Note: the PDK is modified. The flow below ran on IHP SG13G2 with a modified .lib file, in which the cells' delays, pin capacitances and power were randomly rescaled. The results are therefore not those of the original IHP SG13G2. The other PDK files (.lef, .gds, wire RC) are unchanged.

==> config.mk <==
export PLATFORM = ihp-sg13g2
export DESIGN_NAME = tdm_demux_1x8
export DESIGN_NICKNAME = d
export VERILOG_FILES = /design/src/rtl/tdm_demux_pkg.sv /design/src/rtl/tdm_slot_counter.sv /design/src/rtl/tdm_demux_1x8.sv
export SDC_FILE = /design/constraint.sdc
export NUM_CORES = 1
export LEC_CHECK = 0
export BUFFER_PORTS_ARGS = -buffer_cell sg13g2_buf_4
export CORE_MARGIN = 24
export CORE_UTILIZATION = 45
export CTS_CLUSTER_DIAMETER = 80
export DETAILED_ROUTE_END_ITERATION = 8
export LIB_FILES = /design/modified/sg13g2_stdcell_typ_1p20V_25C.lib
export PLACE_DENSITY = 0.64
export SYNTH_ARGS = -nofsm -noshare
export SYNTH_HDL_FRONTEND = slang
export SYNTH_SLANG_ARGS = --single-unit
export TNS_END_PERCENT = 100
==> constraint.sdc <==
create_clock -name clk -period 0.9 [get_ports clk]
set_input_delay 0.18 -clock clk [delete_from_list [all_inputs] [get_ports clk]]
set_output_delay 0.18 -clock clk [all_outputs]
set_load 0.03 [all_outputs]
==> src/rtl/tdm_demux_pkg.sv <==
// Shared defaults and state encodings for the 1:8 TDM receive demultiplexer.
// Optional feature macro: TDM_DEMUX_PARITY_EN (adds a trailing even-parity slot).
package tdm_demux_pkg;

  localparam int DEF_N_CH  = 8;
  localparam int DEF_SEL_W = 3;

  typedef enum logic [1:0] {
    ST_IDLE = 2'd0,
    ST_RECV = 2'd1,
    ST_PAR  = 2'd2
  } state_t;

endpackage

==> src/rtl/tdm_slot_counter.sv <==
// Slot index counter: sync clear, load-to-1 (slot 0 already consumed) and increment.
module tdm_slot_counter #(
  parameter int N_CH  = 8,
  parameter int SEL_W = 3
) (
  input  logic             clk,
  input  logic             rst,
  input  logic             clr,
  input  logic             load1,
  input  logic             en,
  output logic [SEL_W-1:0] cnt,
  output logic             last
);

  // Counter register; clear wins over load, load wins over increment.
  always_ff @(posedge clk) begin
    if (rst || clr) begin
      cnt <= '0;
    end else if (load1) begin
      cnt <= SEL_W'(1);
    end else if (en) begin
      cnt <= cnt + 1'b1;
    end
  end

  assign last = (cnt == SEL_W'(N_CH - 1));

endmodule

==> src/rtl/tdm_demux_1x8.sv <==
// 1:8 TDM serial-to-parallel demultiplexer with frame sync detection.
// Optional feature macro: TDM_DEMUX_PARITY_EN (even-parity slot after the data slots).
//
// state   | meaning
// --------+-----------------------------------------------------------
// ST_IDLE | waiting for a valid bit qualified by frame_start
// ST_RECV | collecting data slots 1..N_CH-1 into the shadow register
// ST_PAR  | waiting for the parity slot (parity build only)
module tdm_demux_1x8
  import tdm_demux_pkg::*;
#(
  parameter int N_CH  = DEF_N_CH,
  parameter int SEL_W = DEF_SEL_W
) (
  input  logic             clk,
  input  logic             rst,
  input  logic             din,
  input  logic             din_valid,
  input  logic             frame_start,
  output logic [SEL_W-1:0] sel,
  output logic [N_CH-1:0]  dout,
  output logic             dout_valid,
  output logic             sync_err,
  output logic             parity_err
);

  state_t          state, state_d;
  logic [N_CH-1:0] shadow;
  logic            last;
  logic            restart;
  logic            store;
  logic            complete;
  logic            par_done;
  logic            sync_d;

  tdm_slot_counter #(.N_CH(N_CH), .SEL_W(SEL_W)) u_cnt (
    .clk   (clk),
    .rst   (rst),
    .clr   (store && last),
    .load1 (restart),
    .en    (store && !last),
    .cnt   (sel),
    .last  (last)
  );

  // State register.
  always_ff @(posedge clk) begin
    if (rst) begin
      state <= ST_IDLE;
    end else begin
      state <= state_d;
    end
  end

  // Next-state and per-cycle datapath controls; idle cycles (din_valid=0) change nothing.
  always_comb begin
    state_d  = state;
    restart  = 1'b0;
    store    = 1'b0;
    complete = 1'b0;
    par_done = 1'b0;
    sync_d   = 1'b0;
    case (state)
      ST_IDLE: begin
        if (din_valid && frame_start) begin
          restart = 1'b1;
          state_d = ST_RECV;
        end
      end
      ST_RECV: begin
        if (din_valid) begin
          if (frame_start) begin
            restart = 1'b1;
            sync_d  = 1'b1;
          end else begin
            store = 1'b1;
            if (last) begin
`ifdef TDM_DEMUX_PARITY_EN
              state_d = ST_PAR;
`else
              complete = 1'b1;
              state_d  = ST_IDLE;
`endif
            end
          end
        end
      end
`ifdef TDM_DEMUX_PARITY_EN
      ST_PAR: begin
        if (din_valid) begin
          if (frame_start) begin
            restart = 1'b1;
            sync_d  = 1'b1;
            state_d = ST_RECV;
          end else begin
            par_done = 1'b1;
            state_d  = ST_IDLE;
          end
        end
      end
`endif
      default: state_d = ST_IDLE;
    endcase
  end

  // Shadow assembly, output word and single-cycle strobes.
  always_ff @(posedge clk) begin
    if (rst) begin
      shadow     <= '0;
      dout       <= '0;
      dout_valid <= 1'b0;
      sync_err   <= 1'b0;
    end else begin
      dout_valid <= 1'b0;
      sync_err   <= sync_d;
      if (restart) begin
        shadow <= {{(N_CH-1){1'b0}}, din};
      end else if (store) begin
        shadow[sel] <= din;
      end
      if (complete) begin
        dout       <= {din, shadow[N_CH-2:0]};
        dout_valid <= 1'b1;
      end else if (par_done) begin
        dout       <= shadow;
        dout_valid <= 1'b1;
      end
    end
  end

`ifdef TDM_DEMUX_PARITY_EN
  // Even parity over data plus parity slot, flagged alongside dout_valid.
  always_ff @(posedge clk) begin
    if (rst) begin
      parity_err <= 1'b0;
    end else begin
      parity_err <= par_done && (^{shadow, din});
    end
  end
`else
  assign parity_err = 1'b0;
`endif

endmodule

==> ihp-sg13g2_excerpts/config.mk <==
# Excerpt of ihp-sg13g2/config.mk
# The design's config.mk overrides what is set with ?=.
export DONT_USE_CELLS += \
sg13g2_lgcp_1 \
sg13g2_sighold \
sg13g2_slgcp_1 \
sg13g2_dfrbp_2
export CORE_MARGIN ?= 17.5
export PLACE_DENSITY ?= 0.65
export MIN_ROUTING_LAYER    ?= Metal2
export MAX_ROUTING_LAYER    ?= Metal5
==> ihp-sg13g2_excerpts/tech.lef <==
# Excerpt of ihp-sg13g2/lef/sg13g2_tech.lef
LAYER Metal2
  TYPE ROUTING ;
  DIRECTION VERTICAL ;
  PITCH 0.48 ;
  WIDTH 0.20 ;
END Metal2
LAYER Metal3
  TYPE ROUTING ;
  DIRECTION HORIZONTAL ;
  PITCH 0.42 ;
  WIDTH 0.20 ;
END Metal3
LAYER Metal4
  TYPE ROUTING ;
  DIRECTION VERTICAL ;
  PITCH 0.48 ;
  WIDTH 0.20 ;
END Metal4
LAYER Metal5
  TYPE ROUTING ;
  DIRECTION HORIZONTAL ;
  PITCH 0.42 ;
  WIDTH 0.20 ;
END Metal5
# Excerpt of ihp-sg13g2/lef/sg13g2_stdcell.lef
SITE CoreSite
  CLASS CORE ;
  SIZE 0.48 BY 3.78 ;
END CoreSite
==> ihp-sg13g2_excerpts/setRC.tcl <==
# Excerpt of ihp-sg13g2/setRC.tcl
# Resistance in kohm and capacitance in pF, per um of wire. Final timing uses extracted values instead.
set_layer_rc -layer Metal2 -resistance 2.53519E-03 -capacitance 1.69121E-04
set_layer_rc -layer Metal3 -resistance 1.54329E-03 -capacitance 1.82832E-04
set_layer_rc -layer Metal4 -resistance 6.31424E-04 -capacitance 1.66454E-04
set_layer_rc -layer Metal5 -resistance 6.84051E-04 -capacitance 8.57431E-05
set_wire_rc -signal -resistance 2.07259E-03 -capacitance 1.73072E-04
set_wire_rc -clock -resistance 2.48603E-03 -capacitance 1.44812E-04
==> ihp-sg13g2_excerpts/modified/cells.lib <==
/* modified .lib (not the original values) */
/* Excerpt of the modified library that the flow read. It holds, for a selection of cell families,
   the type with the most instances after synthesis of the first run. Some cells of the worst setup
   path after layout of the first run are included. Delay tables are given for some arcs of that
   path, cut to the rows and columns near its slews and loads. The other tables are samples, cut to
   their first index points. Everything else is left out. */
/* /design/modified/sg13g2_stdcell_typ_1p20V_25C.lib (modified) */
library (sg13g2_stdcell_typ_1p20V_25C) {
  delay_model : table_lookup;
  capacitive_load_unit (1,pf);
  leakage_power_unit : "1pW";
  time_unit : "1ns";
  voltage_unit : "1V";
  nom_voltage : 1.2;
  power_lut_template (POWER_7x7ds1) {
    variable_1 : input_transition_time;
    variable_2 : total_output_net_capacitance;
  }
  lu_table_template (TIMING_DELAY_7x7ds1) {
    variable_1 : input_net_transition;
    variable_2 : total_output_net_capacitance;
  }
  power_lut_template (passive_POWER_7x1ds1) {
    variable_1 : input_transition_time;
  }
  cell (sg13g2_a21oi_2) {
    area : 14.5152;
    cell_leakage_power : 139.657;
    pin (Y) {
      direction : "output";
      function : "!((A1*A2)+B1)";
      timing () {
        related_pin : "A2";
        timing_sense : negative_unate;
        timing_type : combinational;
        cell_fall (TIMING_DELAY_7x7ds1) {
          index_1 ("0.0186, 0.0966, 0.174");
          index_2 ("0.001, 0.0468, 0.078");
          values ( \
            "0.0468339, 0.158614, 0.232375", \
            "0.0790056, 0.201609, 0.275955", \
            "0.0996321, 0.238717, 0.31614" \
          );
        }
      }
      internal_power () {
        related_pin : "B1";
        rise_power (POWER_7x7ds1) {
          index_1 ("0.0186, 0.0966");
          index_2 ("0.001, 0.0468");
          values ( \
            "0.00388354, 0.00477698", \
            "0.00387154, 0.00439053" \
          );
        }
      }
    }
    pin (A1) {
      direction : "input";
      capacitance : 0.00470856;
    }
    pin (A2) {
      direction : "input";
      capacitance : 0.00492503;
    }
    pin (B1) {
      direction : "input";
      capacitance : 0.00456849;
    }
  }
  cell (sg13g2_and2_1) {
    area : 9.072;
    cell_leakage_power : 64.6767;
    pin (X) {
      direction : "output";
      function : "(A*B)";
      timing () {
        related_pin : "A";
        timing_sense : positive_unate;
        timing_type : combinational;
        cell_rise (TIMING_DELAY_7x7ds1) {
          index_1 ("0.0186, 0.0966");
          index_2 ("0.001, 0.0234, 0.039");
          values ( \
            "0.051712, 0.105364, 0.139452", \
            "0.07682, 0.131231, 0.16526" \
          );
        }
      }
    }
    pin (A) {
      direction : "input";
      capacitance : 0.00216118;
    }
    pin (B) {
      direction : "input";
      capacitance : 0.0021557;
    }
  }
  cell (sg13g2_buf_1) {
    area : 7.2576;
    cell_leakage_power : 110.317;
    pin (X) {
      direction : "output";
      function : "A";
    }
    pin (A) {
      direction : "input";
      capacitance : 0.00205968;
    }
  }
  cell (sg13g2_buf_4) {
    area : 14.5152;
    pin (X) {
      direction : "output";
      function : "A";
      timing () {
        related_pin : "A";
        timing_sense : positive_unate;
        timing_type : combinational;
        cell_fall (TIMING_DELAY_7x7ds1) {
          index_1 ("0.0186, 0.0966");
          index_2 ("0.001, 0.0936");
          values ( \
            "0.0443357, 0.0899187", \
            "0.07089, 0.117189" \
          );
        }
      }
    }
    pin (A) {
      direction : "input";
      capacitance : 0.00336896;
    }
  }
  cell (sg13g2_buf_8) {
    area : 23.5872;
    pin (X) {
      direction : "output";
      function : "A";
      timing () {
        related_pin : "A";
        timing_sense : positive_unate;
        timing_type : combinational;
        cell_rise (TIMING_DELAY_7x7ds1) {
          index_1 ("0.0186, 0.0966, 0.174, 0.3294");
          index_2 ("0.001, 0.1872");
          values ( \
            "0.039668, 0.0913848", \
            "0.0665117, 0.119063", \
            "0.083976, 0.137922", \
            "0.109229, 0.166344" \
          );
        }
      }
    }
    pin (A) {
      direction : "input";
      capacitance : 0.00779486;
    }
  }
  cell (sg13g2_dfrbpq_1) {
    area : 48.9888;
    cell_leakage_power : 265.468;
    pin (Q) {
      direction : "output";
      function : "IQ";
      timing () {
        related_pin : "CLK";
        timing_sense : non_unate;
        timing_type : rising_edge;
        cell_rise (TIMING_DELAY_7x7ds1) {
          index_1 ("0.0186, 0.0966, 0.174");
          index_2 ("0.001, 0.0234, 0.039");
          values ( \
            "0.123486, 0.175029, 0.209249", \
            "0.153168, 0.205165, 0.239476", \
            "0.173446, 0.225348, 0.25965" \
          );
        }
      }
    }
    pin (CLK) {
      direction : "input";
      capacitance : 0.00268659;
      internal_power () {
        rise_power (passive_POWER_7x1ds1) {
          index_1 ("0.0186, 0.0966, 0.174");
          values ( \
            "0.00651761, 0.00628969, 0.00630527" \
          );
        }
      }
    }
    pin (D) {
      direction : "input";
      capacitance : 0.00137703;
    }
    pin (RESET_B) {
      direction : "input";
      capacitance : 0.00493406;
    }
    ff (IQ,IQN) {
      clear : "RESET_B'";
      clocked_on : "CLK";
      next_state : "D";
    }
  }
  cell (sg13g2_inv_1) {
    area : 5.4432;
    cell_leakage_power : 62.3732;
    pin (Y) {
      direction : "output";
      function : "!(A)";
      timing () {
        related_pin : "A";
        timing_sense : negative_unate;
        timing_type : combinational;
        cell_rise (TIMING_DELAY_7x7ds1) {
          index_1 ("0.0186, 0.0966");
          index_2 ("0.001, 0.0234");
          values ( \
            "0.0137783, 0.0568809", \
            "0.0266884, 0.0853439" \
          );
        }
      }
    }
    pin (A) {
      direction : "input";
      capacitance : 0.00278143;
    }
  }
  cell (sg13g2_nand2b_1) {
    area : 9.072;
    cell_leakage_power : 75.8846;
    pin (Y) {
      direction : "output";
      function : "!(!A_N*B)";
      internal_power () {
        related_pin : "B";
        rise_power (POWER_7x7ds1) {
          index_1 ("0.0186, 0.0966, 0.174");
          index_2 ("0.001, 0.0234");
          values ( \
            "0.00160929, 0.0017299", \
            "0.00149534, 0.001626", \
            "0.00159804, 0.00157848" \
          );
        }
      }
    }
    pin (A_N) {
      direction : "input";
      capacitance : 0.00188343;
    }
    pin (B) {
      direction : "input";
      capacitance : 0.00254131;
    }
  }
  cell (sg13g2_nand3b_1) {
    area : 12.7008;
    pin (Y) {
      direction : "output";
      function : "!(!A_N*B*C)";
      timing () {
        related_pin : "C";
        timing_sense : negative_unate;
        timing_type : combinational;
        cell_fall (TIMING_DELAY_7x7ds1) {
          index_1 ("0.0186, 0.0966");
          index_2 ("0.001, 0.0234");
          values ( \
            "0.057223, 0.186495", \
            "0.0809606, 0.215603" \
          );
        }
      }
    }
    pin (A_N) {
      direction : "input";
      capacitance : 0.00186695;
    }
    pin (B) {
      direction : "input";
      capacitance : 0.0024974;
    }
    pin (C) {
      direction : "input";
      capacitance : 0.00251147;
    }
  }
  cell (sg13g2_nor3_1) {
    area : 9.072;
    cell_leakage_power : 62.7555;
    pin (Y) {
      direction : "output";
      function : "!(A+B+C)";
    }
    pin (A) {
      direction : "input";
      capacitance : 0.00319164;
    }
    pin (B) {
      direction : "input";
      capacitance : 0.0032036;
    }
    pin (C) {
      direction : "input";
      capacitance : 0.00307269;
    }
  }
  cell (sg13g2_nor3_2) {
    area : 16.3296;
    pin (Y) {
      direction : "output";
      function : "!(A+B+C)";
      timing () {
        related_pin : "C";
        timing_sense : negative_unate;
        timing_type : combinational;
        cell_rise (TIMING_DELAY_7x7ds1) {
          index_1 ("0.0186, 0.0966");
          index_2 ("0.001, 0.0468");
          values ( \
            "0.0509277, 0.278879", \
            "0.0764801, 0.311123" \
          );
        }
      }
    }
    pin (A) {
      direction : "input";
      capacitance : 0.00610527;
    }
    pin (B) {
      direction : "input";
      capacitance : 0.00609691;
    }
    pin (C) {
      direction : "input";
      capacitance : 0.00590616;
    }
  }
  cell (sg13g2_o21ai_1) {
    area : 9.072;
    cell_leakage_power : 113.976;
    pin (Y) {
      direction : "output";
      function : "!((A1+A2)*B1)";
      timing () {
        related_pin : "A1";
        timing_sense : negative_unate;
        timing_type : combinational;
        cell_rise (TIMING_DELAY_7x7ds1) {
          index_1 ("0.0186, 0.0966, 0.174");
          index_2 ("0.001, 0.0234, 0.039");
          values ( \
            "0.0761993, 0.254935, 0.377322", \
            "0.108697, 0.291876, 0.414586", \
            "0.129828, 0.323492, 0.446651" \
          );
        }
      }
    }
    pin (A1) {
      direction : "input";
      capacitance : 0.00306811;
    }
    pin (A2) {
      direction : "input";
      capacitance : 0.00303995;
    }
    pin (B1) {
      direction : "input";
      capacitance : 0.00292076;
    }
  }
  cell (sg13g2_tiehi) {
    area : 7.2576;
    cell_leakage_power : 46.4529;
    pin (L_HI) {
      direction : "output";
      function : "1";
    }
  }
  cell (sg13g2_xnor2_1) {
    area : 14.5152;
    cell_leakage_power : 161.657;
    pin (Y) {
      direction : "output";
      function : "!(A^B)";
      timing () {
        related_pin : "A";
        timing_sense : non_unate;
        timing_type : combinational;
        cell_rise (TIMING_DELAY_7x7ds1) {
          index_1 ("0.0186, 0.0966, 0.174");
          index_2 ("0.001, 0.0234");
          values ( \
            "0.0565719, 0.193872", \
            "0.0852153, 0.227326", \
            "0.103009, 0.256222" \
          );
        }
      }
    }
    pin (A) {
      direction : "input";
      capacitance : 0.00427256;
    }
    pin (B) {
      direction : "input";
      capacitance : 0.00386712;
    }
  }
}
(results with the modified .lib)
# Word level (Yosys, flattened, before mapping)
# Cells that the tools add are included.
# classes
n_shift	0
order_cmp	2
n_div	0
n_eq_ne	6
muxes	25
reduce_logical	13
mul	0
n_bitwise	1
addsub	1
# op_table
op	count
two-way mux 1 bit	16
bitwise mux 8 bit	1
two-way mux 2 bit	4
two-way mux 8 bit	1
!= test 2 bit (second input constant)	4
OR reduction 2 bit	3
logical AND 1 bit	4
less-than comparator 3 x 4 -> 1 bit (second input constant)	1
one-hot mux 2 bit (2 select lines)	1
AND reduction 4 bit	1
nonzero test 2 bit	2
adder 3 x 1 -> 3 bit (second input constant)	1
demux 1 bit (select 3 bit)	1
equality test 3 bit (second input constant)	1
>= comparator 3 x 1 -> 1 bit (second input constant)	1
equality test 2 x 1 -> 1 bit (second input constant)	1
zero test 2 bit	1
one-hot mux 1 bit (2 select lines)	1
zero test 1 bit	1
logical OR 1 bit	1
NOT 1 bit	1
# totals
rom_bits	0
ramBits	0
output_inout_bits	14
in_bits	5
n_memories	0
ff_bits	23
latch_bits	0

# Depth between registers and ports, before layout
# Gate-level depths: netlist of the first run.
# depth
depth_word	7
depth_mapped	6
ltp_nobuf	4

# Hierarchy
# A second synthesis of the first run with hierarchy kept.
# hier_totals
cells_unflattened	111
hier_area_um2	1910.6
# by_module_without_submodules
module	instances	cells_each	area_per_inst_um2
tdm_demux_1x8	1	97	1633.0
tdm_slot_counter	1	14	277.6

# Worst setup path after synthesis of the first run
# OpenSTA, ideal clock, no wires.
# synth_timing
path_kind	register to register
start	reg u_cnt.cnt[0]
end	reg dout[0]
setup_slack_ns	0.060
path_stages_with_launch	6
period_less_slack_ns	0.840
setup_time_ns	0.099
t_required_ns	0.801
arrival_time_ns	0.741
n_path_buf	1
cell_sequence	dfrbpq_1 > nand2_2 > nor3_2 > buf_8 > nand2_2 > a21oi_2
# synth_via
elab_chain_cells	5
# synth_rtl
element	line_no	text
start, declared	tdm_slot_counter.sv:11	output logic [SEL_W-1:0] cnt,
start signal, assigned	tdm_slot_counter.sv:22	cnt <= cnt + 1'b1;
equality test 3 bit	tdm_slot_counter.sv:26	assign last = (cnt == SEL_W'(N_CH - 1));
two-way mux 1 bit	tdm_demux_1x8.sv:77	if (last) begin
two-way mux 1 bit	tdm_demux_1x8.sv:72	if (frame_start) begin
two-way mux 1 bit	tdm_demux_1x8.sv:71	if (din_valid) begin
two-way mux 1 bit	tdm_demux_1x8.sv:63	case (state)
end signal, assigned	tdm_demux_1x8.sv:122	dout <= {din, shadow[N_CH-2:0]};
end signal, assigned	tdm_demux_1x8.sv:125	dout <= shadow;
end, declared	tdm_demux_1x8.sv:21	output logic [N_CH-1:0] dout,
# Every way passes these cells.
# A chain may end at the register's enable or synchronous reset.

# Worst setup path after layout of the first run
# layout_timing
start	reg state[0]
end	reg dout[1]
# layout_via
elab_chain_cells	2
# layout_rtl
element	line_no	text
start, declared	tdm_demux_1x8.sv:27	state_t state, state_d;
start signal, assigned	tdm_demux_1x8.sv:51	state <= state_d;
equality test 2 x 1 -> 1 bit	tdm_demux_1x8.sv:63	
two-way mux 1 bit	tdm_demux_1x8.sv:63	
# Every way passes these cells.

# Cells and area after synthesis of the first run, for the excerpt's cell types
# synth_cells_by_type
cell_type	count	total_area_um2
dfrbpq_1	21	1028.8
nand2b_1	10	90.7
nor3_1	8	72.6
o21ai_1	8	72.6
a21oi_2	7	101.6
inv_1	4	21.8
buf_1	3	21.8
nand3b_1	2	25.4
and2_1	2	18.1
buf_8	1	23.6
nor3_2	1	16.3
buf_4	1	14.5
xnor2_1	1	14.5
tiehi	1	7.3
types not in the excerpt (9)	38	346.6
total	108	1876.1

# Cell delays on the worst setup path of the routed design of the first run
# With extracted wires. A load is pins plus wire; the timer also models wire resistance, so a delay can differ from the table's value at that load.
# layout_path_start
path_kind	register to register
launch_clock_arrival_ns	0.1353
# layout_arcs
cell_type	arc	edges	wire_delay_in_ns	input_transition_ns	fanout	load_pF	cell_delay_ns
dfrbpq_1	CLK -> Q	rise -> rise	0.0000	0.0466	6	0.0261	0.1916
nand3b_1	C -> Y	rise -> fall	0.0001	0.0883	1	0.0051	0.1031
buf_4	A -> X	fall -> fall	0.0000	0.0675	8	0.0405	0.0804
nor3_2	C -> Y	fall -> rise	0.0004	0.0322	2	0.0121	0.1110
buf_8	A -> X	rise -> rise	0.0001	0.1218	7	0.0332	0.0812
buf_8	A -> X	rise -> rise	0.0006	0.0238	7	0.0327	0.0502
nand2b_1	A_N -> Y	rise -> rise	0.0001	0.0206	1	0.0082	0.0704
a21oi_2	A2 -> Y	rise -> fall	0.0001	0.0454	1	0.0018	0.0600
# layout_capture
arrival_time_ns	0.8848
t_required_ns	0.9391
setup_slack_ns	0.0543

(results with the modified .lib)
==> summary.md, run 1 <==
| Metric | Value |
|---|---|
| P&R area growth vs syn | `28.6%` |
| Worst slew pin tran | `between 0.15 and 0.2 ns` |
| Tmin final | `0.846 ns` |
| GPL Wtd Cong | `~0.48` |
| CP max FO | `8` |
| Vias per Instance | `about 5.1` |
| Critical Path RT | `around 0.94 ns` |
| Dpl cells | `about 150` |
| Slew Limit Headroom | `0.934` |
| Total power | `1.13 mW` |
| GRT Util Overall | `0.0366` |
| Die width | `113 um` |
| Wire per inst | `between 15 and 20 um` |
| Final ANT Viol Nets | `0` |
| I/O Pins | `19` |
| CTS max path bufs | `2` |
| Worst EP arrival | `around 0.9 ns` |
| Root buf cell | `buf_2` |
| Worst Hold Class | `primary input to flip-flop` |
| Synth warn | `1` |
| # Taps | `0` |
| # H-tree levels | `2` |
| Row cnt | `16` |
| Finished Layout Cells | `between 150 and 200` |
| Syn Inst Count | `between 100 and 150` |
| N_diodes | `0` |
| Cell variety after synth | `23` |
| Clock latency on the worst-skew pair | `~0.14 ns` |
| Worst reg-to-reg path cell count | `7` |
| First-pass GRT wire length | `roughly 5000 um` |
| Final Cycle Share | `0.940` |
| Metal4 Routed Length | `67 um` |
| Synth top area cells | `dfrbpq_1, a21oi_2, nand2b_1, nand2_2, nor3_1` |
| Hold path depth | `2` |
| Number of max-fanout violations in the final report | `0` |
| WL final | `between 3000 and 4000 um` |
| Number of antenna violations at the first check in global routing | `0` |
| Worst R2R Start | `state[0]` |
| CTS Buf Count | `5` |
| Vias | `823` |
| Clock sinks | `21` |
| Metal3 WL post-DR | `1350 um` |
| DR iter-0 viols | `just under 90` |
| Final hold viol count | `0` |
| CP Capture Type | `flip-flop` |
| Fmax | `1180 MHz` |
| Commonest non-fill, non-tap cells in the layout | `dfrbpq_1, tiehi, buf_4` |
| Grt total ovfl | `0` |
| TritonCTS clock tree | `done` |
| Share of cells above drive strength 1 | `0.281` |
| DRC violations left | `0` |
| Worst Path Class, Setup | `flip-flop to flip-flop` |
| Number of global-route vias before repair | `approximately 800` |
| Initial core utilization | `0.482` |
| Post-Syn Area | `between 1500 and 2000 um^2` |
| Initial DRT Pass Iterations | `4` |
| Static leakage | `slightly above 80 nW` |
| Vert. Die Dim | `between 100 and 150 um` |
| Unrepaired setup endpoints after global routing | `yes` |
| Power Dens Cells | `about 470 nW/um^2` |
| Post-synthesis sequential area ratio | `0.548` |
| Clk_skew | `0.00349 ns` |
| Clock slew at reported path FFs | `0.05 ns` |
| Syn avg cell area | `17.4 um^2` |
| Wl on Metal2 | `~1700 um` |
| Largest net degree at the start of global routing | `9` |
| Setup-failing EPs final | `0` |
| Nets | `164` |
| Startpoint types | `flip-flop` |
| Seq cells post-synth | `21` |
| Status | `complete, no violations` |
| Die area | `roughly 13000 um^2` |
| DP Wirelength | `roughly 2400 um` |
| Hold path endpoint | `dout[5]` |
| Reg2Reg Setup Slack | `roughly 0.054 ns` |
| Hold_sp | `rst` |
| Max rail drop VDD | `2.02 mV` |
| Max-slew violation count | `0` |
| Maxcap violations | `0` |
| Share of the synthesized area in the top cell type | `0.548` |
| Reg-to-reg critical path endpoint | `dout[1]` |
| Area leader, netlist | `dfrbpq_1` |
| Final TNS setup | `0 ns` |
| Core Footprint | `between 3000 and 4000 um^2` |
| Port Buf Inserts | `17` |
==> logic make-up after synthesis <==
| family | after synthesis | share of synthesized area |
|---|---|---|
| compound gates | 21 | 0.122 |
| simple gates | 54 | 0.271 |
| other cells | 2 | 0.00774 |
| flops | 21 | 0.548 |
| xor+xnor | 1 | 0.00774 |
| buf+inv | 9 | 0.0435 |
==> layout make-up <==
cell class	instances	area, um^2
Timing Repair Buffer	29	376
Multi-Input combinational cell	76	766
Clock buffer	5	45.4
Sequential cell	21	1030
Clock inverter	3	16.3
Tie cell	22	160
Fill cell	209	1480
Inverter	4	21.8
==> routing by layer <==
layer,share of wire,GRT usage
Metal2,0.54,0.0918
Metal3,0.43,0.0586
Metal4,0.022,0
Metal5,0,0
==> critical path: stages, from the launching register on <==
cell	delay, ns
dfrbpq_1	0.19
nand3b_1	0.10
buf_4	0.08
nor3_2	0.11
buf_8	0.08
buf_8	0.05
nand2b_1	0.07
a21oi_2	0.06
==> registers in the layout, summed over array words and instances (netlist names) <==
register    count
state           1
shadow          7
u_cnt.cnt       3
dout_valid      1
dout            8
sync_err        1
==> synth_stat cells <==
cell type / n
nor3_1: 8
nor3_2: 1
nand3_1: 6
nand2b_1: 10
and2_1: 2
buf_4: 1
nor4_1: 2
inv_1: 4
nor2b_1: 2
a21oi_1: 6
nor2_1: 3
nand3b_1: 2
o21ai_1: 8
dfrbpq_1: 21
buf_8: 1
a21oi_2: 7
and4_2: 1
nand2_2: 8
xnor2_1: 1
nand2_1: 9
buf_1: 3
tielo: 1
tiehi: 1
==> power by group <==
| group | internal [mW] | switching (mW) |
|---|---|---|
| combinational | 0.0242 | 0.0535 |
| clock | 0.0974 | 0.201 |
| sequential | 0.749 | 0.00545 |
==> timing repair <==
item,CTS,global route
hold buffers,0,0
setup buffers,0,0
hold endpoints to repair,0,0
resized for setup,0,3
setup endpoints to repair,0,3
==> per-stage QoR <==
step	instance area [um^2]	hold slack [ns]	util	setup slack [ns]
after global routing	2410	0.156	0.620	-0.000398
final	2410	0.167	0.620	0.0543
after global placement	2340	0.236	0.600	0.0396
after floorplan	2020	0.228	-	0.0596
after CTS	2400	0.163	0.616	0.0601
after detailed placement	2340	0.236	0.600	0.0379
==> worst max path at each step <==
stage,from,to,slack (ns),cells past startpoint
finish,state[0],dout[1],0.05,7
global route,state[0],shadow[1],-0.0004,5
CTS,state[0],dout[6],0.06,6
detailed placement,frame_start,dout[6],0.04,7
global placement,frame_start,dout[5],0.04,7
floorplan,u_cnt.cnt[0],dout[0],0.06,5
No activity file was read; power rests on OpenSTA's default activity.
==> inputs of run 2 (changes only) <==
--- a/config.mk
+++ b/config.mk
@@ -5,13 +5,14 @@
 export SDC_FILE = /design/constraint.sdc
 export NUM_CORES = 1
 export LEC_CHECK = 0
+export ABC_CLOCK_PERIOD_IN_PS = 900
 export BUFFER_PORTS_ARGS = -buffer_cell sg13g2_buf_4
 export CORE_MARGIN = 24
 export CORE_UTILIZATION = 45
 export CTS_CLUSTER_DIAMETER = 80
 export DETAILED_ROUTE_END_ITERATION = 8
 export LIB_FILES = /design/modified/sg13g2_stdcell_typ_1p20V_25C.lib
-export PLACE_DENSITY = 0.64
+export PLACE_DENSITY = 0.67
 export SYNTH_ARGS = -nofsm -noshare
 export SYNTH_HDL_FRONTEND = slang
 export SYNTH_SLANG_ARGS = --single-unit
(results with the modified .lib)
==> summary.md, run 2 (same netlist as run 1, synthesis figures left out) <==
| Metric | Value |
|---|---|
| Final TNS setup | `0 ns (unchanged)` |
| Hold path depth | `2 (unchanged)` |
| Unrepaired setup endpoints after global routing | `no` |
| Die width | `113 um (unchanged)` |
| DRC violations left | `0 (unchanged)` |
| Status | `complete, no violations` |
| Postcts setup bufs | `0 (unchanged)` |
| # H-tree levels | `2 (unchanged)` |
| Tmin final | `0.791 ns (-0.0548 ns)` |
| Root buf cell | `buf_2` |
| Number of antenna violations at the first check in global routing | `0 (unchanged)` |
| Area occupied by multi-input gates | `751 um^2 (-1.9%)` |
| Die area | `12700 um^2 (unchanged)` |
| Static leakage | `81.8 nW (about the same)` |
| Initial DRT Pass Iterations | `4 (unchanged)` |
| CP Capture Type | `flip-flop` |
| CTS Buf Count | `5 (unchanged)` |
| Max-slew violation count | `0 (unchanged)` |
| Wire per inst | `19.6 um (+1.4%)` |
| Initial core utilization | `0.482 (unchanged)` |
| Power Dens Cells | `478 nW/um^2 (+2.0%)` |
| Vert. Die Dim | `113 um (unchanged)` |
| Number of global-route vias before repair | `872 (+9.3%)` |
| Commonest non-fill, non-tap cells in the layout | `dfrbpq_1, tiehi, buf_4` |
| Slew Limit Headroom | `0.913 (-0.0211)` |
| WL final | `3160 um (+2.1%)` |
| Final Cycle Share | `0.879 (-0.0609)` |
| Grt total ovfl | `0 (unchanged)` |
| Worst EP arrival | `0.83 ns (-0.05 ns)` |
| Vias | `855 (+3.9%)` |
| Placed Area | `2310 um^2 (-1.0%)` |
| Row cnt | `16 (unchanged)` |
| Final hold viol count | `0 (unchanged)` |
| Clock sinks | `21 (unchanged)` |
| Fmax | `1260 MHz (+6.9%)` |
| Final ANT Viol Nets | `0 (unchanged)` |
| I/O Pins | `19 (unchanged)` |
| CP max FO | `6 (-2)` |
| P&R area growth vs syn | `26.5%` |
| Number of max-fanout violations in the final report | `0 (unchanged)` |
| Critical Path RT | `0.93 ns (about the same)` |
| Clk_skew | `0.00403 ns (+0.000544 ns)` |
| Fin Hold WS | `0.159 ns (-0.00751 ns)` |
| Reg2Reg Setup Slack | `0.11 ns (+0.05 ns)` |
| Worst slew pin tran | `0.218 ns (+0.0529 ns)` |
| Final Worst Setup Slack | `0.109 ns (+0.0548 ns)` |
| N_diodes | `0 (unchanged)` |
| Core Footprint | `3890 um^2 (unchanged)` |
| CTS hold repair buffers | `0 (unchanged)` |
| Dpl cells | `153 (+0.66%)` |
| Startpoint types | `flip-flop` |
| GPL Wtd Cong | `0.478 (about the same)` |
| Port Buf Inserts | `17 (unchanged)` |
| DR iter-0 viols | `79 (-9.2%)` |
| Reg-to-reg critical path endpoint | `shadow[4]` |
| Final instance area | `2370 um^2 (-1.7%)` |
| Share of cells above drive strength 1 | `0.255 (-0.0266)` |
| Setup-failing EPs final | `0 (unchanged)` |
| Max FFs per register | `8 (unchanged)` |
| Top flop regs | `dout x8, shadow x7, u_cnt.cnt x3` |
| Nets | `165 (+0.61%)` |
| Finished Layout Cells | `161 (+0.63%)` |
| Max rail drop VDD | `2.27 mV (+12%)` |
| DP Wirelength | `2520 um (+3.6%)` |
| # Taps | `0 (unchanged)` |
| Vias per Instance | `5.31 (+3.2%)` |
| Worst Path Class, Setup | `flip-flop to flip-flop` |
| Clock slew at reported path FFs | `0.05 ns (about the same)` |
| Hold path endpoint | `shadow[0]` |
| Clock latency on the worst-skew pair | `0.14 ns (about the same)` |
| Post-CTS Resized | `0 (unchanged)` |
| GRT Util Overall | `0.0397 (+0.00305)` |
| Largest net degree at the start of global routing | `9 (unchanged)` |
| Worst reg-to-reg path cell count | `4 (-3)` |
| Maxcap violations | `0 (unchanged)` |
| Hold_sp | `rst` |
| Number of fill cells | `214 (+2.4%)` |
| First-pass GRT wire length | `5350 um (+9.1%)` |
| Worst R2R Start | `u_cnt.cnt[2]` |
| Worst Hold Class | `primary input to flip-flop` |
| CTS max path bufs | `2 (unchanged)` |
| TritonCTS clock tree | `done` |
| Register Area | `1030 um^2 (unchanged)` |
| Pre-CTS setup slack | `0.0374 ns (-0.000509 ns)` |
| Biggest register | `dout` |
-- run 2: layout make-up --
class / count / share of cell area
Inverter: 4 / 0.00917
Clock inverter: 3 / 0.00688
Timing Repair Buffer: 30 / 0.148
Clock buffer: 5 / 0.0191
Sequential cell: 21 / 0.433
Multi-Input combinational cell: 76 / 0.317
Tie cell: 22 / 0.0673
-- run 2: where the power goes --
part | switching (mW) | internal, mW | total (mW)
logic | 0.0536 | 0.0251 | 0.0786
clock network | 0.206 | 0.0975 | 0.304
registers | 0.00408 | 0.749 | 0.753
total | 0.264 | 0.872 | 1.14
-- run 2: stage by stage --
step                       util  power (mW)
after floorplan               -       0.807
after global placement    0.594       0.838
after detailed placement  0.594       0.840
after CTS                 0.610        1.15
after global routing      0.610        1.20
final                     0.610        1.14
-- run 2: worst max path at each step --
stage	startpoint	to	slack, ns	cells after the start
detailed placement	din_valid	shadow[4]	0.04	6
finish	u_cnt.cnt[2]	shadow[4]	0.11	4
global route	u_cnt.cnt[0]	shadow[1]	0.003	5
floorplan	u_cnt.cnt[0]	dout[0]	0.06	5
global placement	din_valid	dout[0]	0.07	7
CTS	u_cnt.cnt[2]	shadow[4]	0.11	4
-- run 2: worst max-delay path, stage by stage, from the launching register on --
cell and delay, ns:
dfrbpq_1 0.20, inv_1 0.08, nor4_1 0.24, nand3_1 0.12, o21ai_1 0.05
-- run 2: layer usage --
metal | global-route usage | share of wire | wire (um) | vias up
Metal2 | 0.106 | 0.56 | 1770 | 379
Metal4 | 0.00114 | 0.018 | 56 | 0
Metal1 | - | - | - | 460
Metal5 | 0 | 0 | 0 | -
Metal3 | 0.0578 | 0.42 | 1330 | 16
==> inputs of run 3 (changes only) <==
--- a/config.mk
+++ b/config.mk
@@ -15,5 +15,6 @@
 export PLACE_DENSITY = 0.67
 export SYNTH_ARGS = -nofsm -noshare
 export SYNTH_HDL_FRONTEND = slang
+export SYNTH_HIERARCHICAL = 1
 export SYNTH_SLANG_ARGS = --single-unit
 export TNS_END_PERCENT = 100
(results with the modified .lib)
==> summary.md, run 3 <==
| Metric | Value |
|---|---|
| Status | `complete, no violations` |
| Share of cells above drive strength 1 | `0.232 (-0.0230)` |
| Vias | `830 (-2.9%)` |
| DR iter-0 viols | `55 (-30%)` |
| Number of max-fanout violations in the final report | `0 (unchanged)` |
| Commonest non-fill, non-tap cells in the layout | `nand2_1, dfrbpq_1, tiehi` |
| Seq cells post-synth | `21 (unchanged)` |
| Max rail drop VDD | `2.65 mV (+17%)` |
| DRC violations left | `0 (unchanged)` |
| Metal4 Routed Length | `27 um (-52%)` |
| Worst EP arrival | `0.85 ns (+0.02 ns)` |
| Clock slew at reported path FFs | `0.05 ns (about the same)` |
| GRT Util Overall | `0.0388 (-0.000889)` |
| Postcts setup bufs | `0 (unchanged)` |
| Grt total ovfl | `0 (unchanged)` |
| N_diodes | `0 (unchanged)` |
| Row cnt | `16 (unchanged)` |
| Metal3 WL post-DR | `1420 um (+7.0%)` |
| First-pass GRT wire length | `5210 um (-2.6%)` |
| Area leader, netlist | `dfrbpq_1` |
| # H-tree levels | `2 (unchanged)` |
| Unrepaired setup endpoints after global routing | `yes` |
| GPL Wtd Cong | `0.503 (+5.2%)` |
| Hold path depth | `2 (unchanged)` |
| WL final | `3200 um (+1.0%)` |
| Tmin final | `0.827 ns (+0.0359 ns)` |
| Number of global-route vias before repair | `854 (-2.1%)` |
| CP max FO | `4 (-2)` |
| Total power | `1.13 mW (about the same)` |
| Worst reg-to-reg path cell count | `6 (+2)` |
| Fin Hold WS | `0.158 ns (-0.00138 ns)` |
| Max FFs per register | `8 (unchanged)` |
| Synth warn | `4 (+3)` |
| Worst Hold Class | `primary input to flip-flop` |
| Setup-failing EPs final | `0 (unchanged)` |
| Post-synthesis sequential area ratio | `0.538 (-0.00989)` |
| Most common cell after layout, fill and taps aside | `nand2_1` |
| Top layer in use | `Metal4` |
| Final TNS setup | `0 ns (unchanged)` |
| Synth Flop Type | `dfrbpq_1` |
| Post-Syn Area | `1910 um^2 (+1.8%)` |
| Pre-CTS setup slack | `0.0216 ns (-0.0159 ns)` |
| Top flop regs | `dout x8, shadow x7, u_cnt/cnt x3` |
| Nets | `168 (+1.8%)` |
| Clk_skew | `0.00441 ns (+0.000383 ns)` |
| Synth top area cells | `dfrbpq_1, nand2_1, a21oi_1, nor3_2, nand3_1` |
| Power Dens Cells | `472 nW/um^2 (-1.4%)` |
| Core Footprint | `3920 um^2 (+0.75%)` |
| Cell variety after synth | `29 (+26%)` |
| Worst Path Class, Setup | `flip-flop to flip-flop` |
| Vias per Instance | `5.06 (-4.7%)` |
| Share of the synthesized area in the top cell type | `0.538 (-0.00989)` |
| Syn avg cell area | `17.2 um^2 (-0.91%)` |
| Die width | `113 um (+0.52%)` |
| Startpoint types | `flip-flop` |
| P&R area growth vs syn | `25.9%` |
| Maxcap violations | `0 (unchanged)` |
| CP Capture Type | `flip-flop` |
| Final core utilization | `0.614 (+0.00381)` |
| Largest net degree at the start of global routing | `9 (unchanged)` |
| Syn Inst Count | `111 (+2.8%)` |
| Dpl cells | `156 (+2.0%)` |
| Critical Path RT | `0.92 ns (about the same)` |
| Wl on Metal2 | `1740 um (-1.7%)` |
| Final ANT Viol Nets | `0 (unchanged)` |
| Port Buf Inserts | `17 (unchanged)` |
| CTS Buf Count | `5 (unchanged)` |
| Clock latency on the worst-skew pair | `0.14 ns (about the same)` |
| Number of fill cells | `224 (+4.7%)` |
| Initial core utilization | `0.487 (+0.00522)` |
| Vert. Die Dim | `113 um (+0.52%)` |
| TritonCTS clock tree | `done` |
| Wire per inst | `19.5 um (-0.80%)` |
| Clock sinks | `21 (unchanged)` |
| # Taps | `0 (unchanged)` |
| Die area | `12800 um^2 (+1.1%)` |
| CTS max path bufs | `2 (unchanged)` |
| Final instance area | `2410 um^2 (+1.4%)` |
| Post-synth top cells | `nand2_1, dfrbpq_1, a21oi_1, nand3_1, o21ai_1` |
| Max-slew violation count | `0 (unchanged)` |
| CTS hold repair buffers | `0 (unchanged)` |
| Final hold viol count | `0 (unchanged)` |
| DP Wirelength | `2550 um (+1.3%)` |
| Biggest register | `dout` |
| I/O Pins | `19 (unchanged)` |
| Number of antenna violations at the first check in global routing | `0 (unchanged)` |
| Root buf cell | `buf_2` |
| Initial DRT Pass Iterations | `4 (unchanged)` |
| Static leakage | `80.6 nW (-1.5%)` |
| Finished Layout Cells | `164 (+1.9%)` |
| Final Worst Setup Slack | `0.0732 ns (-0.0359 ns)` |
| Fmax | `1210 MHz (-4.3%)` |
| Most frequent cell after synthesis | `nand2_1` |
| Final Cycle Share | `0.919 (+0.0399)` |
| Slew Limit Headroom | `0.935 (+0.0216)` |
| Placed Area | `2340 um^2 (+1.2%)` |
| Worst slew pin tran | `0.164 ns (-0.0543 ns)` |
[run 3: changes by cell type after synthesis, moves of 3 or more]
cell	previous run	this run
nor3_2	1	5
a21oi_1	6	9
a21oi_2	7	3
nand2_1	9	24
nand2b_1	10	2
nand2_2	8	1
nor3_1	8	1
[run 3: final cells by class]
cell class                      instances  area (um^2)  area share
Multi-Input combinational cell         78          764       0.317
Timing Repair Buffer                   31          357       0.149
Clock inverter                          3         16.3     0.00679
Clock buffer                            5         45.4      0.0189
Tie cell                               22          160      0.0664
Inverter                                4         34.5      0.0143
Sequential cell                        21         1030       0.428
[run 3: logic make-up (layout without fill, tap and decap cells)]
kind of cell | Yosys count | count (layout) | share of synthesized area
AO/OA/AOI/OAI | 19 | 19 | 0.0988
XOR/XNOR | 2 | 2 | 0.0152
buffers and inverters | 9 | 43 | 0.0503
flip-flops | 21 | 21 | 0.538
other | 3 | 22 | 0.0114
AND/OR/NAND/NOR | 57 | 57 | 0.286
[run 3: power breakdown]
part | internal (mW) | switching, mW
Combinational | 0.0252 | 0.0544
Clock | 0.0974 | 0.203
Sequential | 0.749 | 0.00524
Total | 0.872 | 0.263
[run 3: routing by layer]
metal   track usage  vias up
Metal4            0        0
Metal5            0        -
Metal2       0.0974      361
Metal1            -      465
Metal3       0.0619        4
[run 3: critical path: stages (launching register included)]
cell,delay (ns)
dfrbpq_1,0.16
nand3b_1,0.11
nor2_1,0.10
buf_1,0.07
nand2_2,0.05
xor2_1,0.10
nor4_1,0.12
[run 3: path summary, 6_finish.rpt]
kind	slack [ns]	endpoint	from
setup reg to reg	0.07	u_cnt/cnt[1]	state[0]
setup / recovery	0.07	u_cnt/cnt[1]	state[0]
hold reg to reg	0.25	dout[4]	shadow[4]
hold / removal	0.16	dout[0]	rst
[run 3: what timing repair did]
action / 4_1_cts / 5_1_grt
gates resized for setup: 0 / 1
endpoints found under the hold margin: 0 / 0
setup endpoints to repair: 0 / 1
